File: src/rtl/erp_pkg.sv
// Shared helpers for the elastic register pipeline: occupancy counter width
// and parameter legality.
package erp_pkg;

    function automatic int cnt_w(input int depth);
        return $clog2(depth + 32'sd1);
    endfunction

    function automatic bit cfg_legal(input int depth, input int width);
        return (depth >= 32'sd1) && (width >= 32'sd1);
    endfunction

endpackage

File: src/rtl/elastic_reg_pipe_if.sv
// Valid/ready stream channel; master drives valid/data, slave drives ready.
interface elastic_reg_pipe_if #(
    parameter int WIDTH = 8
) ();
    logic             valid;
    logic [WIDTH-1:0] data;
    logic             ready;

    modport master (output valid, output data, input ready);
    modport slave  (input valid, input data, output ready);
endinterface

File: src/rtl/erp_stage.sv
// One pipeline stage: data/valid registers, local accept/advance decode and
// the load mux.
module erp_stage
    import erp_pkg::*;
#(
    parameter int               WIDTH = 8,
    parameter logic [WIDTH-1:0] INIT  = {WIDTH{1'b0}}
) (
    input  logic             clk,
    input  logic             rst,
    input  logic             flush,
    input  logic             up_valid,
    input  logic [WIDTH-1:0] up_data,
    input  logic             down_acc,
    output logic             vld,
    output logic [WIDTH-1:0] data,
    output logic             adv
);

    logic             vld_r;
    logic [WIDTH-1:0] data_r;
    logic             acc_s;
    logic             load_s;

    // Advance/accept decode; for k>0 the upstream advance already implies acc_s.
    always_comb begin
        adv    = vld_r & down_acc;
        acc_s  = ~vld_r | adv;
        load_s = up_valid & acc_s;
    end

    // Stage registers: flush beats load, load beats drain; data only moves on load.
    always_ff @(posedge clk or posedge rst) begin
        if (rst) begin
            vld_r  <= 1'b0;
            data_r <= INIT;
        end else if (flush) begin
            vld_r  <= 1'b0;
            data_r <= INIT;
        end else if (load_s) begin
            vld_r  <= 1'b1;
            data_r <= up_data;
        end else if (adv) begin
            vld_r  <= 1'b0;
        end
    end

    assign vld  = vld_r;
    assign data = data_r;

endmodule

File: src/rtl/elastic_reg_pipe.sv
// DEPTH-stage elastic register pipeline with bubble collapse, synchronous
// flush and a registered occupancy count.
module elastic_reg_pipe
    import erp_pkg::*;
#(
    parameter int               WIDTH = 8,
    parameter int               DEPTH = 3,
    parameter logic [WIDTH-1:0] INIT  = {WIDTH{1'b0}}
) (
    input  logic                    clk,
    input  logic                    rst,
    input  logic                    flush,
    elastic_reg_pipe_if.slave       up,
    elastic_reg_pipe_if.master      down,
    output logic [cnt_w(DEPTH)-1:0] occupancy
);

    localparam int CW = cnt_w(DEPTH);

    if (!cfg_legal(DEPTH, WIDTH)) begin : g_bad_cfg
        $error("elastic_reg_pipe: DEPTH and WIDTH must both be >= 1");
    end

    logic [DEPTH-1:0]            vld_s;
    logic [DEPTH-1:0][WIDTH-1:0] data_s;
    logic [DEPTH-1:0]            adv_s;
    logic [DEPTH:0]              acc_s;
    logic                        in_ready_s;
    logic                        push_s;
    logic                        pop_s;

    // acc[k] unrolled: stage k can take an item unless it and every stage
    // after it are full while the sink stalls. Built only from registered
    // valids, so the ready path has no combinational chain through acc_s.
    assign acc_s[DEPTH] = down.ready;

    for (genvar k = 0; k < DEPTH; k++) begin : g_stage
        logic             up_valid_s;
        logic [WIDTH-1:0] up_data_s;

        assign acc_s[k] = down.ready | ~(&vld_s[DEPTH-1:k]);

        if (k == 0) begin : g_head
            assign up_valid_s = up.valid;
            assign up_data_s  = up.data;
        end else begin : g_body
            assign up_valid_s = adv_s[k-1];
            assign up_data_s  = data_s[k-1];
        end

        erp_stage #(
            .WIDTH (WIDTH),
            .INIT  (INIT)
        ) u_stage (
            .clk      (clk),
            .rst      (rst),
            .flush    (flush),
            .up_valid (up_valid_s),
            .up_data  (up_data_s),
            .down_acc (acc_s[k+1]),
            .vld      (vld_s[k]),
            .data     (data_s[k]),
            .adv      (adv_s[k])
        );
    end

    assign in_ready_s = acc_s[0] & ~flush;
    assign push_s     = up.valid & in_ready_s;
    assign pop_s      = adv_s[DEPTH-1];

    assign up.ready   = in_ready_s;
    assign down.valid = vld_s[DEPTH-1];
    assign down.data  = data_s[DEPTH-1];

    // Occupancy tracks the valid bits: +1 per accept, -1 per pop, 0 on flush.
    always_ff @(posedge clk or posedge rst) begin
        if (rst) begin
            occupancy <= {CW{1'b0}};
        end else if (flush) begin
            occupancy <= {CW{1'b0}};
        end else begin
            occupancy <= occupancy + CW'(push_s) - CW'(pop_s);
        end
    end

endmodule

File: src/flat_wrapper.sv
// flat-port wrapper written by rule: the top's interface ports become plain ports
module elastic_reg_pipe_flat import erp_pkg::*;
#(
    parameter int               WIDTH = 8,
    parameter int               DEPTH = 3,
    parameter logic [WIDTH-1:0] INIT  = {WIDTH{1'b0}}
)
  (clk, rst, flush, occupancy, up_valid, up_data, up_ready, down_valid, down_data, down_ready);
  elastic_reg_pipe_if #(.WIDTH(WIDTH)) up_i ();
  elastic_reg_pipe_if #(.WIDTH(WIDTH)) down_i ();
  input  logic clk;
  input  logic rst;
  input  logic flush;
  output logic [cnt_w(DEPTH)-1:0] occupancy;
  input wire logic [$bits(up_i.valid)-1:0] up_valid;
  input wire logic [$bits(up_i.data)-1:0] up_data;
  output wire logic [$bits(up_i.ready)-1:0] up_ready;
  output wire logic [$bits(down_i.valid)-1:0] down_valid;
  output wire logic [$bits(down_i.data)-1:0] down_data;
  input wire logic [$bits(down_i.ready)-1:0] down_ready;
  assign up_i.valid = up_valid;
  assign up_i.data = up_data;
  assign up_ready = up_i.ready;
  assign down_valid = down_i.valid;
  assign down_data = down_i.data;
  assign down_i.ready = down_ready;
  elastic_reg_pipe #(.WIDTH(WIDTH), .DEPTH(DEPTH), .INIT(INIT)) u_core (.clk(clk), .rst(rst), .flush(flush), .up(up_i), .down(down_i), .occupancy(occupancy));
endmodule
File: config.mk
export PLATFORM = ihp-sg13g2
export DESIGN_NAME = elastic_reg_pipe_flat
export DESIGN_NICKNAME = d
export VERILOG_FILES = /design/src/rtl/erp_pkg.sv /design/src/rtl/elastic_reg_pipe_if.sv /design/src/rtl/erp_stage.sv /design/src/rtl/elastic_reg_pipe.sv /design/src/flat_wrapper.sv
export SDC_FILE = /design/constraint.sdc
export NUM_CORES = 1
export LEC_CHECK = 0
export BUFFER_PORTS_ARGS = -buffer_cell sg13g2_buf_2
export CAP_MARGIN = 20
export CORE_MARGIN = 24
export CORE_UTILIZATION = 35
export DETAILED_ROUTE_END_ITERATION = 8
export GPL_TIMING_DRIVEN = 0
export PLACE_DENSITY = 0.59
export SYNTH_ARGS = -nofsm -noshare
export SYNTH_HDL_FRONTEND = slang
export SYNTH_HIERARCHICAL = 1
export SYNTH_SLANG_ARGS = --single-unit
export TNS_END_PERCENT = 100
File: constraint.sdc
create_clock -name clk -period 1.9 [get_ports clk]
set_input_delay 0.19 -clock clk [delete_from_list [all_inputs] [get_ports clk]]
set_output_delay 0.19 -clock clk [all_outputs]
set_load 0.02 [all_outputs]
Word level (Yosys, flattened, before mapping)
Cells that the tools add are included.
{"block": "word_totals", "inputBits": 13, "reg_bits": 29}
{"block": "classes", "bitwise_logic": 20, "n_addsub": 2, "n_reduce_logical": 8, "muxes": 16}
{"operator": "8-bit 2-to-1 mux", "count": 6}
{"operator": "1-bit 2-to-1 mux", "count": 9}
{"operator": "3-bit nonzero test", "count": 3}
{"operator": "1-bit AND", "count": 8}
{"operator": "1-bit inverter", "count": 6}
{"operator": "1-bit OR", "count": 6}
{"operator": "2-bit nonzero test", "count": 3}
{"operator": "3-bit AND reduction", "count": 1}
{"operator": "2-bit by 1-bit adder with 2-bit output", "count": 1}
{"operator": "2-bit 2-to-1 mux", "count": 1}
{"operator": "2-bit AND reduction", "count": 1}
{"operator": "2-bit by 1-bit subtractor with 2-bit output", "count": 1}

Depth between registers and ports, before layout
Gate-level depths: netlist of run 1.
{"block": "depth", "ltp_word": 8, "mapped_depth": 5, "mapped_depth_nobuf": 5}

Modules after synthesis
The synthesis of run 1 kept the hierarchy.
{"mod": "erp_stage", "seq_area_each_um2": 440.9, "cells_per_inst": 42, "area_per_inst_um2": 820.1, "instances": 3}
{"mod": "elastic_reg_pipe", "seq_area_each_um2": 98.0, "cells_per_inst": 24, "area_per_inst_um2": 297.6, "instances": 1}

Worst setup path after synthesis of run 1
No wires, ideal clock.
{"block": "synth_path", "path_type": "reg-to-reg", "startpoint": "register u_core.g_stage[2].u_stage.vld_r", "endpoint": "register u_core.g_stage[0].u_stage.data_r[0]", "path_stages_with_launch": 6, "t_arrival_ns": 0.816, "synth_period_minus_slack_ns": 0.934, "t_required_ns": 1.782, "setup_time_ns": 0.118, "slack_ns": 0.966, "path_cell_list": "dfrbpq_1 -> nand3b_1 -> nand2b_1 -> and2_1 -> buf_8 -> mux2_1"}
{"block": "synth_via", "elab_chain_cells": 7}
{"element": "from (decl)", "line_no": "erp_stage.sv:20", "source": "logic vld_r;"}
{"element": "from (signal assigned)", "line_no": "erp_stage.sv:35", "source": "vld_r <= 1'b0;"}
{"element": "from (signal assigned)", "line_no": "erp_stage.sv:38", "source": "vld_r <= 1'b0;"}
{"element": "from (signal assigned)", "line_no": "erp_stage.sv:41", "source": "vld_r <= 1'b1;"}
{"element": "2-bit AND reduction", "line_no": "elastic_reg_pipe.sv:41", "source": "assign acc_s[k] = down.ready | ~(&vld_s[DEPTH-1:k]);"}
{"element": "1-bit inverter", "line_no": "elastic_reg_pipe.sv:41"}
{"element": "1-bit OR", "line_no": "elastic_reg_pipe.sv:41"}
{"element": "named net u_core.acc_s[1]", "line_no": "elastic_reg_pipe.sv:27", "source": "logic [DEPTH:0] acc_s;"}
{"element": "1-bit AND", "line_no": "erp_stage.sv:27", "source": "adv = vld_r & down_acc;"}
{"element": "1-bit OR", "line_no": "erp_stage.sv:28", "source": "acc_s = ~vld_r | adv;"}
{"element": "1-bit AND", "line_no": "erp_stage.sv:29", "source": "load_s = up_valid & acc_s;"}
{"element": "2-bit nonzero test (no source line)"}
{"element": "to (signal assigned)", "line_no": "erp_stage.sv:42", "source": "data_r <= up_data;"}
{"element": "to (decl)", "line_no": "erp_stage.sv:21", "source": "logic [WIDTH-1:0] data_r;"}
The timed path passes the listed nets, and every way through them passes these cells.
A chain may end at the register's enable or synchronous reset.

Final worst setup path of run 1
{"block": "layout_path", "startpoint": "register u_core.g_stage[2].u_stage.vld_r", "endpoint": "output up_ready"}
{"block": "layout_via", "elab_chain_cells": 4}
{"element": "3-bit AND reduction", "line_no": "elastic_reg_pipe.sv:41"}
{"element": "1-bit inverter", "line_no": "elastic_reg_pipe.sv:41"}
{"element": "1-bit OR", "line_no": "elastic_reg_pipe.sv:41"}
{"element": "1-bit AND", "line_no": "elastic_reg_pipe.sv:67", "source": "assign in_ready_s = acc_s[0] & ~flush;"}
{"element": "to (decl)", "line_no": "flat_wrapper.sv:17", "source": "output wire logic [$bits(up_i.ready)-1:0] up_ready;"}
Every way passes these cells.

==> results of run 1 <==
==> registers in the layout (all words and copies together), names as in the netlist <==
| register | cells |
|---|---|
| u_core/g_stage.u_stage/vld | 3 |
| u_core/occupancy | 2 |
| u_core/g_stage.u_stage/data | 24 |
==> how the worst max path moves through the flow <==
| stage | from | slack, ns | cells after the start | endpoint |
|---|---|---|---|---|
| after floorplan | u_core/g_stage[2].u_stage/vld | 0.97 | 5 | u_core/g_stage[0].u_stage/data[0] |
| after global placement | down_ready | 0.87 | 6 | u_core/g_stage[0].u_stage/data[3] |
| after detailed placement | down_ready | 0.88 | 6 | u_core/g_stage[0].u_stage/data[4] |
| after CTS | u_core/g_stage[2].u_stage/vld | 0.82 | 4 | up_ready |
| after global routing | u_core/g_stage[2].u_stage/vld | 0.76 | 4 | up_ready |
| final | u_core/g_stage[2].u_stage/vld | 0.86 | 4 | up_ready |
==> power by group <==
| group | total, uW | switching, uW | internal, uW |
|---|---|---|---|
| logic | 104 | 44.3 | 59.3 |
| registers | 857 | 6.98 | 850 |
| clock network | 319 | 142 | 177 |
==> per-layer routing <==
| layer | wire length, um | share of wire |
|---|---|---|
| Metal3 | 1890 | 0.46 |
| Metal5 | 0 | 0 |
| Metal4 | 5 | 0.0012 |
| Metal2 | 2250 | 0.54 |
==> placed cells by master, fill, tap and decap left out, drive strengths merged <==
| cell type | count |
|---|---|
| nor2b | 50 |
| nand2b | 5 |
| or2 | 1 |
| nand2 | 2 |
| and2 | 6 |
| xnor2 | 2 |
| a21oi | 5 |
| dfrbpq | 29 |
| nor2 | 2 |
| o21ai | 2 |
| inv | 13 |
| and3 | 1 |
| a21o | 1 |
| nand3b | 1 |
| buf | 48 |
| mux2 | 24 |
==> Yosys cell counts (all sizes together) <==
cell type  number  area share
buf             9       0.045
mux2           24        0.16
a21o            1      0.0046
or2             1      0.0033
nand2b          5       0.016
nand3b          1      0.0046
and2            6       0.020
xnor2           2       0.011
and3            1      0.0046
nand2           2      0.0053
dfrbpq         29        0.52
nor2            2      0.0053
nor2b          50        0.16
o21ai           2      0.0066
a21oi           5       0.016
inv            10       0.020
==> cell type report <==
cell class / instances / area, um2 / share of cell area
buffer: 9 / 125 / 0.0395
clock buffer: 9 / 131 / 0.0413
clock inverter: 3 / 16.3 / 0.00516
inverter: 10 / 54.4 / 0.0172
multi-input combinational: 102 / 1160 / 0.366
sequential: 29 / 1420 / 0.449
timing repair buffer: 30 / 261 / 0.0825
==> metrics by stage <==
stage          setup slack [ns]   util  instances
5_1_grt                   0.762  0.431        192
3_5_place_dp              0.876  0.411        180
3_3_place_gp              0.871  0.405        174
2_1_floorplan             0.966      -        150
4_1_cts                   0.824  0.431        192
6_report                  0.857  0.431        192
==> logic make-up (layout without fill, tap and decap cells) <==
kind of cell / Yosys count / in the layout / share of synthesized area
buf+inv: 19 / 61 / 0.0651
mux: 24 / 24 / 0.158
xor+xnor: 2 / 2 / 0.0105
compound gates: 8 / 8 / 0.0276
flops: 29 / 29 / 0.515
simple gates: 68 / 68 / 0.224
==> impl_metrics.env, run 1 <==
export IMPL_dieArea_mm2=0.0187
export IMPL_cts_made_buffers=9
export IMPL_drv_slew=0
export IMPL_leakagePower_uw=0.274
export IMPL_rrSetupSlack_ns=0.92
export IMPL_tightest_slew_ns=0.219
export IMPL_drv_cap=0
export IMPL_hold_start="flush"
export IMPL_worstHoldPathCells=2
export IMPL_dp_hpwl_um=3240
export IMPL_min_period_ns=1.04
export IMPL_dr_pass1_iters=4
export IMPL_drtAntennaViolNets=0
export IMPL_finalClockSkew_ns=0.00431
export IMPL_final_hold_violation_count=0
export IMPL_ys_seq_area_frac=0.515
export IMPL_syn_inst=150
export IMPL_top_usage_layer="Metal2"
export IMPL_use_metal2=0.0853
export IMPL_start_util=0.375
export IMPL_synthesis_nets=163
export IMPL_end_kind="primary output"
export IMPL_antennaDiodeCount=0
export IMPL_cts_sinks=29
export IMPL_nets=204
export IMPL_arrival_ns=0.85
export IMPL_grt_pass1_vias=1094
export IMPL_grt_use_metal3=0.0546
export IMPL_synth_seq_cells=29
export IMPL_placed_cell_area_mm2=0.00302
export IMPL_cp_buffers_inverters=2
export IMPL_status="finished clean"
export IMPL_io_buffers=24
export IMPL_grt_ovfl_total=0
export IMPL_drt_iter0_drc=16
export IMPL_drc=0
export IMPL_fp_dieW_um=137
export IMPL_cts_setup_buffers=0
export IMPL_vias=1007
export IMPL_critPathRequiredTime_ns=1.71
export IMPL_drive_gt1_frac=0.219
export IMPL_ys_warn_count=7
export IMPL_power_uw=1280
export IMPL_avgSynthCellArea_um2=18.4
export IMPL_cts_resized=0
export IMPL_cts_htree_levels=3
export IMPL_cts_root_buf="buf_4"
export IMPL_cp_start_kind="flop"
export IMPL_area_growth_pct=14.8
export IMPL_rsz0062_at_grt="no"
export IMPL_grt_pass1_wl_um=6680
export IMPL_drv_fanout=0
export IMPL_finalSetupTns_ns=0
export IMPL_fmax_mhz=959
export IMPL_r2r_end="u_core/g_stage[0].u_stage/data[4]"
export IMPL_core_area_mm2=0.00734
export IMPL_stdcell_area_mm2=0.00317
export IMPL_grtUsagemetal4=0
export IMPL_min_to="u_core/occupancy[0]"
export IMPL_r2r_start="u_core/g_stage[2].u_stage/vld"
export IMPL_cts_tree="done"
export IMPL_gp_congestion=0.481
export IMPL_num_tap_cells=0
export IMPL_fill_cells=470
export IMPL_cellPowerDensity_mw_per_mm2=404
export IMPL_path_class="flop to primary output"
export IMPL_antenna_found_initial=0
export IMPL_yosysUniqueCellTypes=17
export IMPL_setup_violations=0
export IMPL_reg2reg_depth=5
export IMPL_grt_usage=0.0341
export IMPL_ir_worst_vdd_uv=2070
export IMPL_critPathTopFamily="flip-flops"
export IMPL_hp_class="primary input to flop"
export IMPL_critical_path_slowest_cell="dfrbpq_1"
export IMPL_netlist_area_mm2=0.00276
export IMPL_cp_cell_sequence="nand3b_1, inv_1, a21oi_1, buf_2"
export IMPL_hold_slack_ns=0.151
export IMPL_rows=22
export IMPL_grt_max_degree=9
export IMPL_viasPerCell=5.24
export IMPL_crit_fanout=5
export IMPL_hold_buffers=0
export IMPL_wl_um=4140
export IMPL_die_h_um=137
export IMPL_slowest_delay_ns=0.22
export IMPL_clk_latency_ns=0.22
export IMPL_period_share=0.549
export IMPL_slew_headroom=0.913
export IMPL_clk_pin_slew_worst_paths_ns=0.04
export IMPL_wl_per_cell_um=21.6
export IMPL_io_pins=25
export IMPL_cts_path_max_buffers=2
(Power assumes the default switching activity.)
==> run 2: changes to the inputs <==
- PLACE_DENSITY: 0.59 -> 0.61
- clock period: 1.9 -> 0.8 ns (I/O delays scaled with it)
==> run 2 against run 1 <==
Effect of this change: the flow now finishes with violations (setup timing); worst hold slack lost 0.11 ns; critical endpoint is now u_core/g_stage[0].u_stage/data[1]; core utilization increased by 1.6 points; sequential cell count unchanged; largest power group unchanged; critical path depth grew 2; wire length is 7.8% higher; sequential share of layout area down 1.5 points.
==> impl_metrics.env, run 2 (same netlist as run 1, synthesis figures left out) <==
export IMPL_wl_per_cell_um=22.0
export IMPL_grt_ovfl_total=0
export IMPL_cellPowerDensity_mw_per_mm2=956
export IMPL_drive_gt1_frac=0.236
export IMPL_io_buffers=24
export IMPL_rows=22
export IMPL_worstHoldPathCells=3
export IMPL_largest_reg_flops=24
export IMPL_top_usage_layer="Metal2"
export IMPL_power_uw=3140
export IMPL_slew_headroom=0.914
export IMPL_clk_latency_ns=0.22
export IMPL_rsz0062_at_grt="yes"
export IMPL_grt_usage=0.0355
export IMPL_viasPerCell=5.21
export IMPL_stdcell_area_mm2=0.00328
export IMPL_end_kind="flop"
export IMPL_hold_slack_ns=0.0462
export IMPL_leakagePower_uw=0.266
export IMPL_dr_pass1_iters=4
export IMPL_use_metal2=0.0860
export IMPL_grt_max_degree=9
export IMPL_final_cell_mix="50 x nor2b_1, 31 x buf_2, 27 x dfrbpq_1"
export IMPL_cts_made_buffers=9
export IMPL_gp_congestion=0.482
export IMPL_cp_start_kind="flop"
export IMPL_dp_hpwl_um=3470
export IMPL_antenna_found_initial=0
export IMPL_finalClockSkew_ns=0.00462
export IMPL_crit_fanout=8
export IMPL_grt_pass1_wl_um=7080
export IMPL_die_h_um=137
export IMPL_cts_tree="done"
export IMPL_start_util=0.375
export IMPL_drv_fanout=0
export IMPL_grt_pass1_vias=1134
export IMPL_dieArea_mm2=0.0187
export IMPL_cts_sinks=29
export IMPL_drtAntennaViolNets=0
export IMPL_reg2reg_depth=6
export IMPL_min_period_ns=0.926
export IMPL_fp_dieW_um=137
export IMPL_core_area_mm2=0.00734
export IMPL_hp_class="primary input to flop"
export IMPL_cts_root_buf="buf_4"
export IMPL_drc=0
export IMPL_cts_path_max_buffers=2
export IMPL_status="complete, but fails checks"
export IMPL_tightest_slew_ns=0.217
export IMPL_clk_pin_slew_worst_paths_ns=0.04
export IMPL_grtUsagemetal4=0
export IMPL_path_class="flop to flop"
export IMPL_antennaDiodeCount=0
export IMPL_drv_cap=0
export IMPL_final_hold_violation_count=0
export IMPL_nets=211
export IMPL_violations="setup timing"
export IMPL_grt_use_metal3=0.0589
export IMPL_dp_cells=180
export IMPL_drt_iter0_drc=26
export IMPL_fmax_mhz=1080
export IMPL_vias=1057
export IMPL_io_pins=25
export IMPL_area_growth_pct=18.9
export IMPL_wl_um=4460
export IMPL_placed_cell_area_mm2=0.00302
export IMPL_drv_slew=0
export IMPL_num_tap_cells=0
export IMPL_fin_ws_ns=-0.126
export IMPL_final_cell_count_no_fill=203
export IMPL_ir_worst_vdd_uv=3340
export IMPL_cts_htree_levels=3
export IMPL_critPathRequiredTime_ns=0.90
export IMPL_setup_violations=27
export IMPL_layout_commonest_cell="nor2b_1"
export IMPL_fill_cells=464
export IMPL_period_share=1.16
export IMPL_arrival_ns=1.02
-- run 2: layout make-up --
class	count	area (um2)	area share
sequential	29	1420	0.434
multi-input combinational	102	1160	0.355
timing repair buffer	37	337	0.103
clock buffer	13	160	0.0487
buffer	9	125	0.0382
inverter	10	54.4	0.0166
clock inverter	3	16.3	0.00498
-- run 2: what timing repair did --
item	CTS	global route
setup buffers	5	2
gates cloned	0	0
hold buffers	0	0
pin swaps	4	3
endpoints found under the setup margin	27	28
gates resized for setup	1	3
-- run 2: path summary, 6_finish.rpt --
kind	startpoint	endpoint	slack (ns)
worst max-delay path	u_core/g_stage[2].u_stage/vld	u_core/g_stage[0].u_stage/data[1]	-0.13
worst min-delay path	up_valid	u_core/g_stage[0].u_stage/vld	0.05
worst max register to register	u_core/g_stage[2].u_stage/vld	u_core/g_stage[0].u_stage/data[1]	-0.13
worst min register to register	u_core/g_stage[1].u_stage/data[2]	u_core/g_stage[2].u_stage/data[2]	0.38
max in group asynchronous	rst	u_core/g_stage[2].u_stage/data[4]	0.40
min in group asynchronous	rst	u_core/g_stage[0].u_stage/data[6]	0.11
-- run 2: critical path: stages (launching register included) --
cell      delay (ns)
dfrbpq_2        0.20
nand3b_1        0.09
buf_4           0.10
nand2b_1        0.09
and2_1          0.10
buf_8           0.09
mux2_1          0.13
-- run 2: power by group --
| part | internal, uW | switching, uW |
|---|---|---|
| logic | 147 | 109 |
| registers | 2020 | 18.0 |
| clock network | 478 | 363 |
| total | 2640 | 490 |
-- run 2: layer usage --
layer   vias to the layer above  wire length [um]
Metal1                      599                 -
Metal2                      448              2370
Metal3                       10              2050
Metal4                        0                38
Metal5                        -                 0
-- run 2: stage by stage --
stage	utilization	setup slack (ns)	TNS [ns]
detailed placement	0.411	-0.133	-2.64
finish	0.447	-0.126	-2.59
floorplan	-	-0.0803	-1.18
CTS	0.441	-0.131	-2.90
global placement	0.405	-0.142	-2.22
global route	0.447	-0.161	-3.84
==> run 3: changes to the inputs <==
- HOLD_SLACK_MARGIN: default -> 0.12
==> run 3 against run 2 <==
Effect of this change: the flow still finishes with violations (setup timing); cell count is 4.9% higher; fmax decreased by 1.2%; combinational power increased by 14%; worst hold slack gained 0.061 ns; via count rose by 2.8%; register-to-register slack barely moved; sequential share of layout area decreased by 2.3 points; die area did not move; cell area is 5.6% higher; critical path type unchanged; critical endpoint unchanged; largest cell class unchanged.
==> impl_metrics.env, run 3 (same netlist as run 1, synthesis figures left out) <==
export IMPL_clk_latency_ns=0.22
export IMPL_hp_class="primary input to flop"
export IMPL_path_class="flop to flop"
export IMPL_rrSetupSlack_ns=-0.14
export IMPL_grtUsagemetal4=0
export IMPL_top_usage_layer="Metal2"
export IMPL_io_buffers=24
export IMPL_io_pins=25
export IMPL_end_kind="flop"
export IMPL_cellPowerDensity_mw_per_mm2=917
export IMPL_antennaDiodeCount=0
export IMPL_stdcell_area_mm2=0.00346
export IMPL_setup_violations=27
export IMPL_drv_slew=0
export IMPL_leakagePower_uw=0.261
export IMPL_min_period_ns=0.938
export IMPL_drtAntennaViolNets=0
export IMPL_slew_headroom=0.914
export IMPL_r2r_start="u_core/g_stage[2].u_stage/vld"
export IMPL_drc=0
export IMPL_arrival_ns=1.03
export IMPL_use_metal2=0.0880
export IMPL_gp_congestion=0.482
export IMPL_wl_um=4530
export IMPL_crit_fanout=8
export IMPL_dp_hpwl_um=3470
export IMPL_status="complete, but fails checks"
export IMPL_vias=1087
export IMPL_drv_fanout=0
export IMPL_fill_cells=446
export IMPL_viasPerCell=5.10
export IMPL_largest_reg_flops=24
export IMPL_min_to="u_core/g_stage[2].u_stage/vld"
export IMPL_ir_worst_vdd_uv=3640
export IMPL_finalClockSkew_ns=0.00583
export IMPL_cts_path_max_buffers=2
export IMPL_start_util=0.375
export IMPL_grt_max_degree=9
export IMPL_core_area_mm2=0.00734
export IMPL_cts_root_buf="buf_4"
export IMPL_cts_htree_levels=3
export IMPL_cts_made_buffers=9
export IMPL_violations="setup timing"
export IMPL_final_hold_violation_count=0
export IMPL_grt_use_metal3=0.0599
export IMPL_reg2reg_depth=6
export IMPL_final_cell_mix="50 x nor2b_1, 30 x buf_2, 27 x dfrbpq_1"
export IMPL_hold_slack_ns=0.107
export IMPL_placed_cell_area_mm2=0.00302
export IMPL_area_growth_pct=25.6
export IMPL_critPathRequiredTime_ns=0.90
export IMPL_fmax_mhz=1070
export IMPL_clk_pin_slew_worst_paths_ns=0.04
export IMPL_wl_per_cell_um=21.3
export IMPL_cts_sinks=29
export IMPL_hold_start="down_ready"
export IMPL_grt_usage=0.0362
export IMPL_tightest_slew_ns=0.217
export IMPL_grt_pass1_vias=1171
export IMPL_dr_pass1_iters=4
export IMPL_dieArea_mm2=0.0187
export IMPL_drt_iter0_drc=22
export IMPL_final_util=0.472
export IMPL_grt_pass1_wl_um=7250
export IMPL_rsz0062_at_grt="yes"
export IMPL_fp_dieW_um=137
export IMPL_r2r_end="u_core/g_stage[0].u_stage/data[1]"
export IMPL_drive_gt1_frac=0.230
export IMPL_die_h_um=137
export IMPL_period_share=1.17
export IMPL_worstHoldPathCells=3
export IMPL_drv_cap=0
export IMPL_antenna_found_initial=0
export IMPL_layout_commonest_cell="nor2b_1"
export IMPL_cts_tree="done"
export IMPL_nets=221
export IMPL_num_tap_cells=0
export IMPL_fin_ws_ns=-0.138
export IMPL_grt_ovfl_total=0
export IMPL_cp_start_kind="flop"
export IMPL_rows=22
==> run 3: how the worst max path moves through the flow <==
stage / start / endpoint / cells past startpoint
CTS: u_core/g_stage[2].u_stage/vld / u_core/g_stage[0].u_stage/data[1] / 5
global route: u_core/g_stage[2].u_stage/vld / up_ready / 5
global placement: u_core/g_stage[2].u_stage/vld / u_core/g_stage[0].u_stage/data[2] / 5
floorplan: u_core/g_stage[2].u_stage/vld / u_core/g_stage[0].u_stage/data[0] / 5
detailed placement: u_core/g_stage[2].u_stage/vld / u_core/g_stage[0].u_stage/data[1] / 5
finish: u_core/g_stage[2].u_stage/vld / u_core/g_stage[0].u_stage/data[1] / 6
==> run 3: repair_timing <==
item	CTS	global route
hold buffers	8	2
endpoints found under the setup margin	27	28
pin swaps	4	4
resized for setup	1	5
setup buffers	5	2
hold endpoints to repair	13	3
==> run 3: worst max-delay path, cell delays in order (launching register included) <==
cell	delay, ns
dfrbpq_2	0.20
nand3b_1	0.10
buf_4	0.10
nand2b_1	0.09
and2_1	0.10
buf_8	0.09
mux2_1	0.13
==> run 3: stage by stage <==
stage	setup WS, ns	power [uW]	setup TNS (ns)	cells
floorplan	-0.0803	2240	-1.18	150
global placement	-0.142	2290	-2.22	174
detailed placement	-0.133	2310	-2.64	180
CTS	-0.131	3200	-2.90	209
global route	-0.171	3310	-4.01	213
finish	-0.138	3180	-2.74	213
==> run 3: cell type report <==
| cell class | instances | area (um2) | area share |
|---|---|---|---|
| multi-input combinational | 102 | 1170 | 0.337 |
| sequential | 29 | 1420 | 0.411 |
| timing repair buffer | 47 | 515 | 0.149 |
| inverter | 10 | 54.4 | 0.0157 |
| buffer | 9 | 125 | 0.0361 |
| clock buffer | 13 | 160 | 0.0461 |
| clock inverter | 3 | 16.3 | 0.00471 |
==> run 3: layer usage <==
| metal | wire length [um] | part of all wire |
|---|---|---|
| Metal2 | 2460 | 0.54 |
| Metal3 | 2050 | 0.45 |
| Metal4 | 20 | 0.0044 |
| Metal5 | 0 | 0 |
==> run 3: power by group <==
group,total (uW),internal (uW),switching [uW]
Sequential,2040,2020,18.3
Clock,847,478,369
Combinational,292,177,115
Total,3180,2670,502
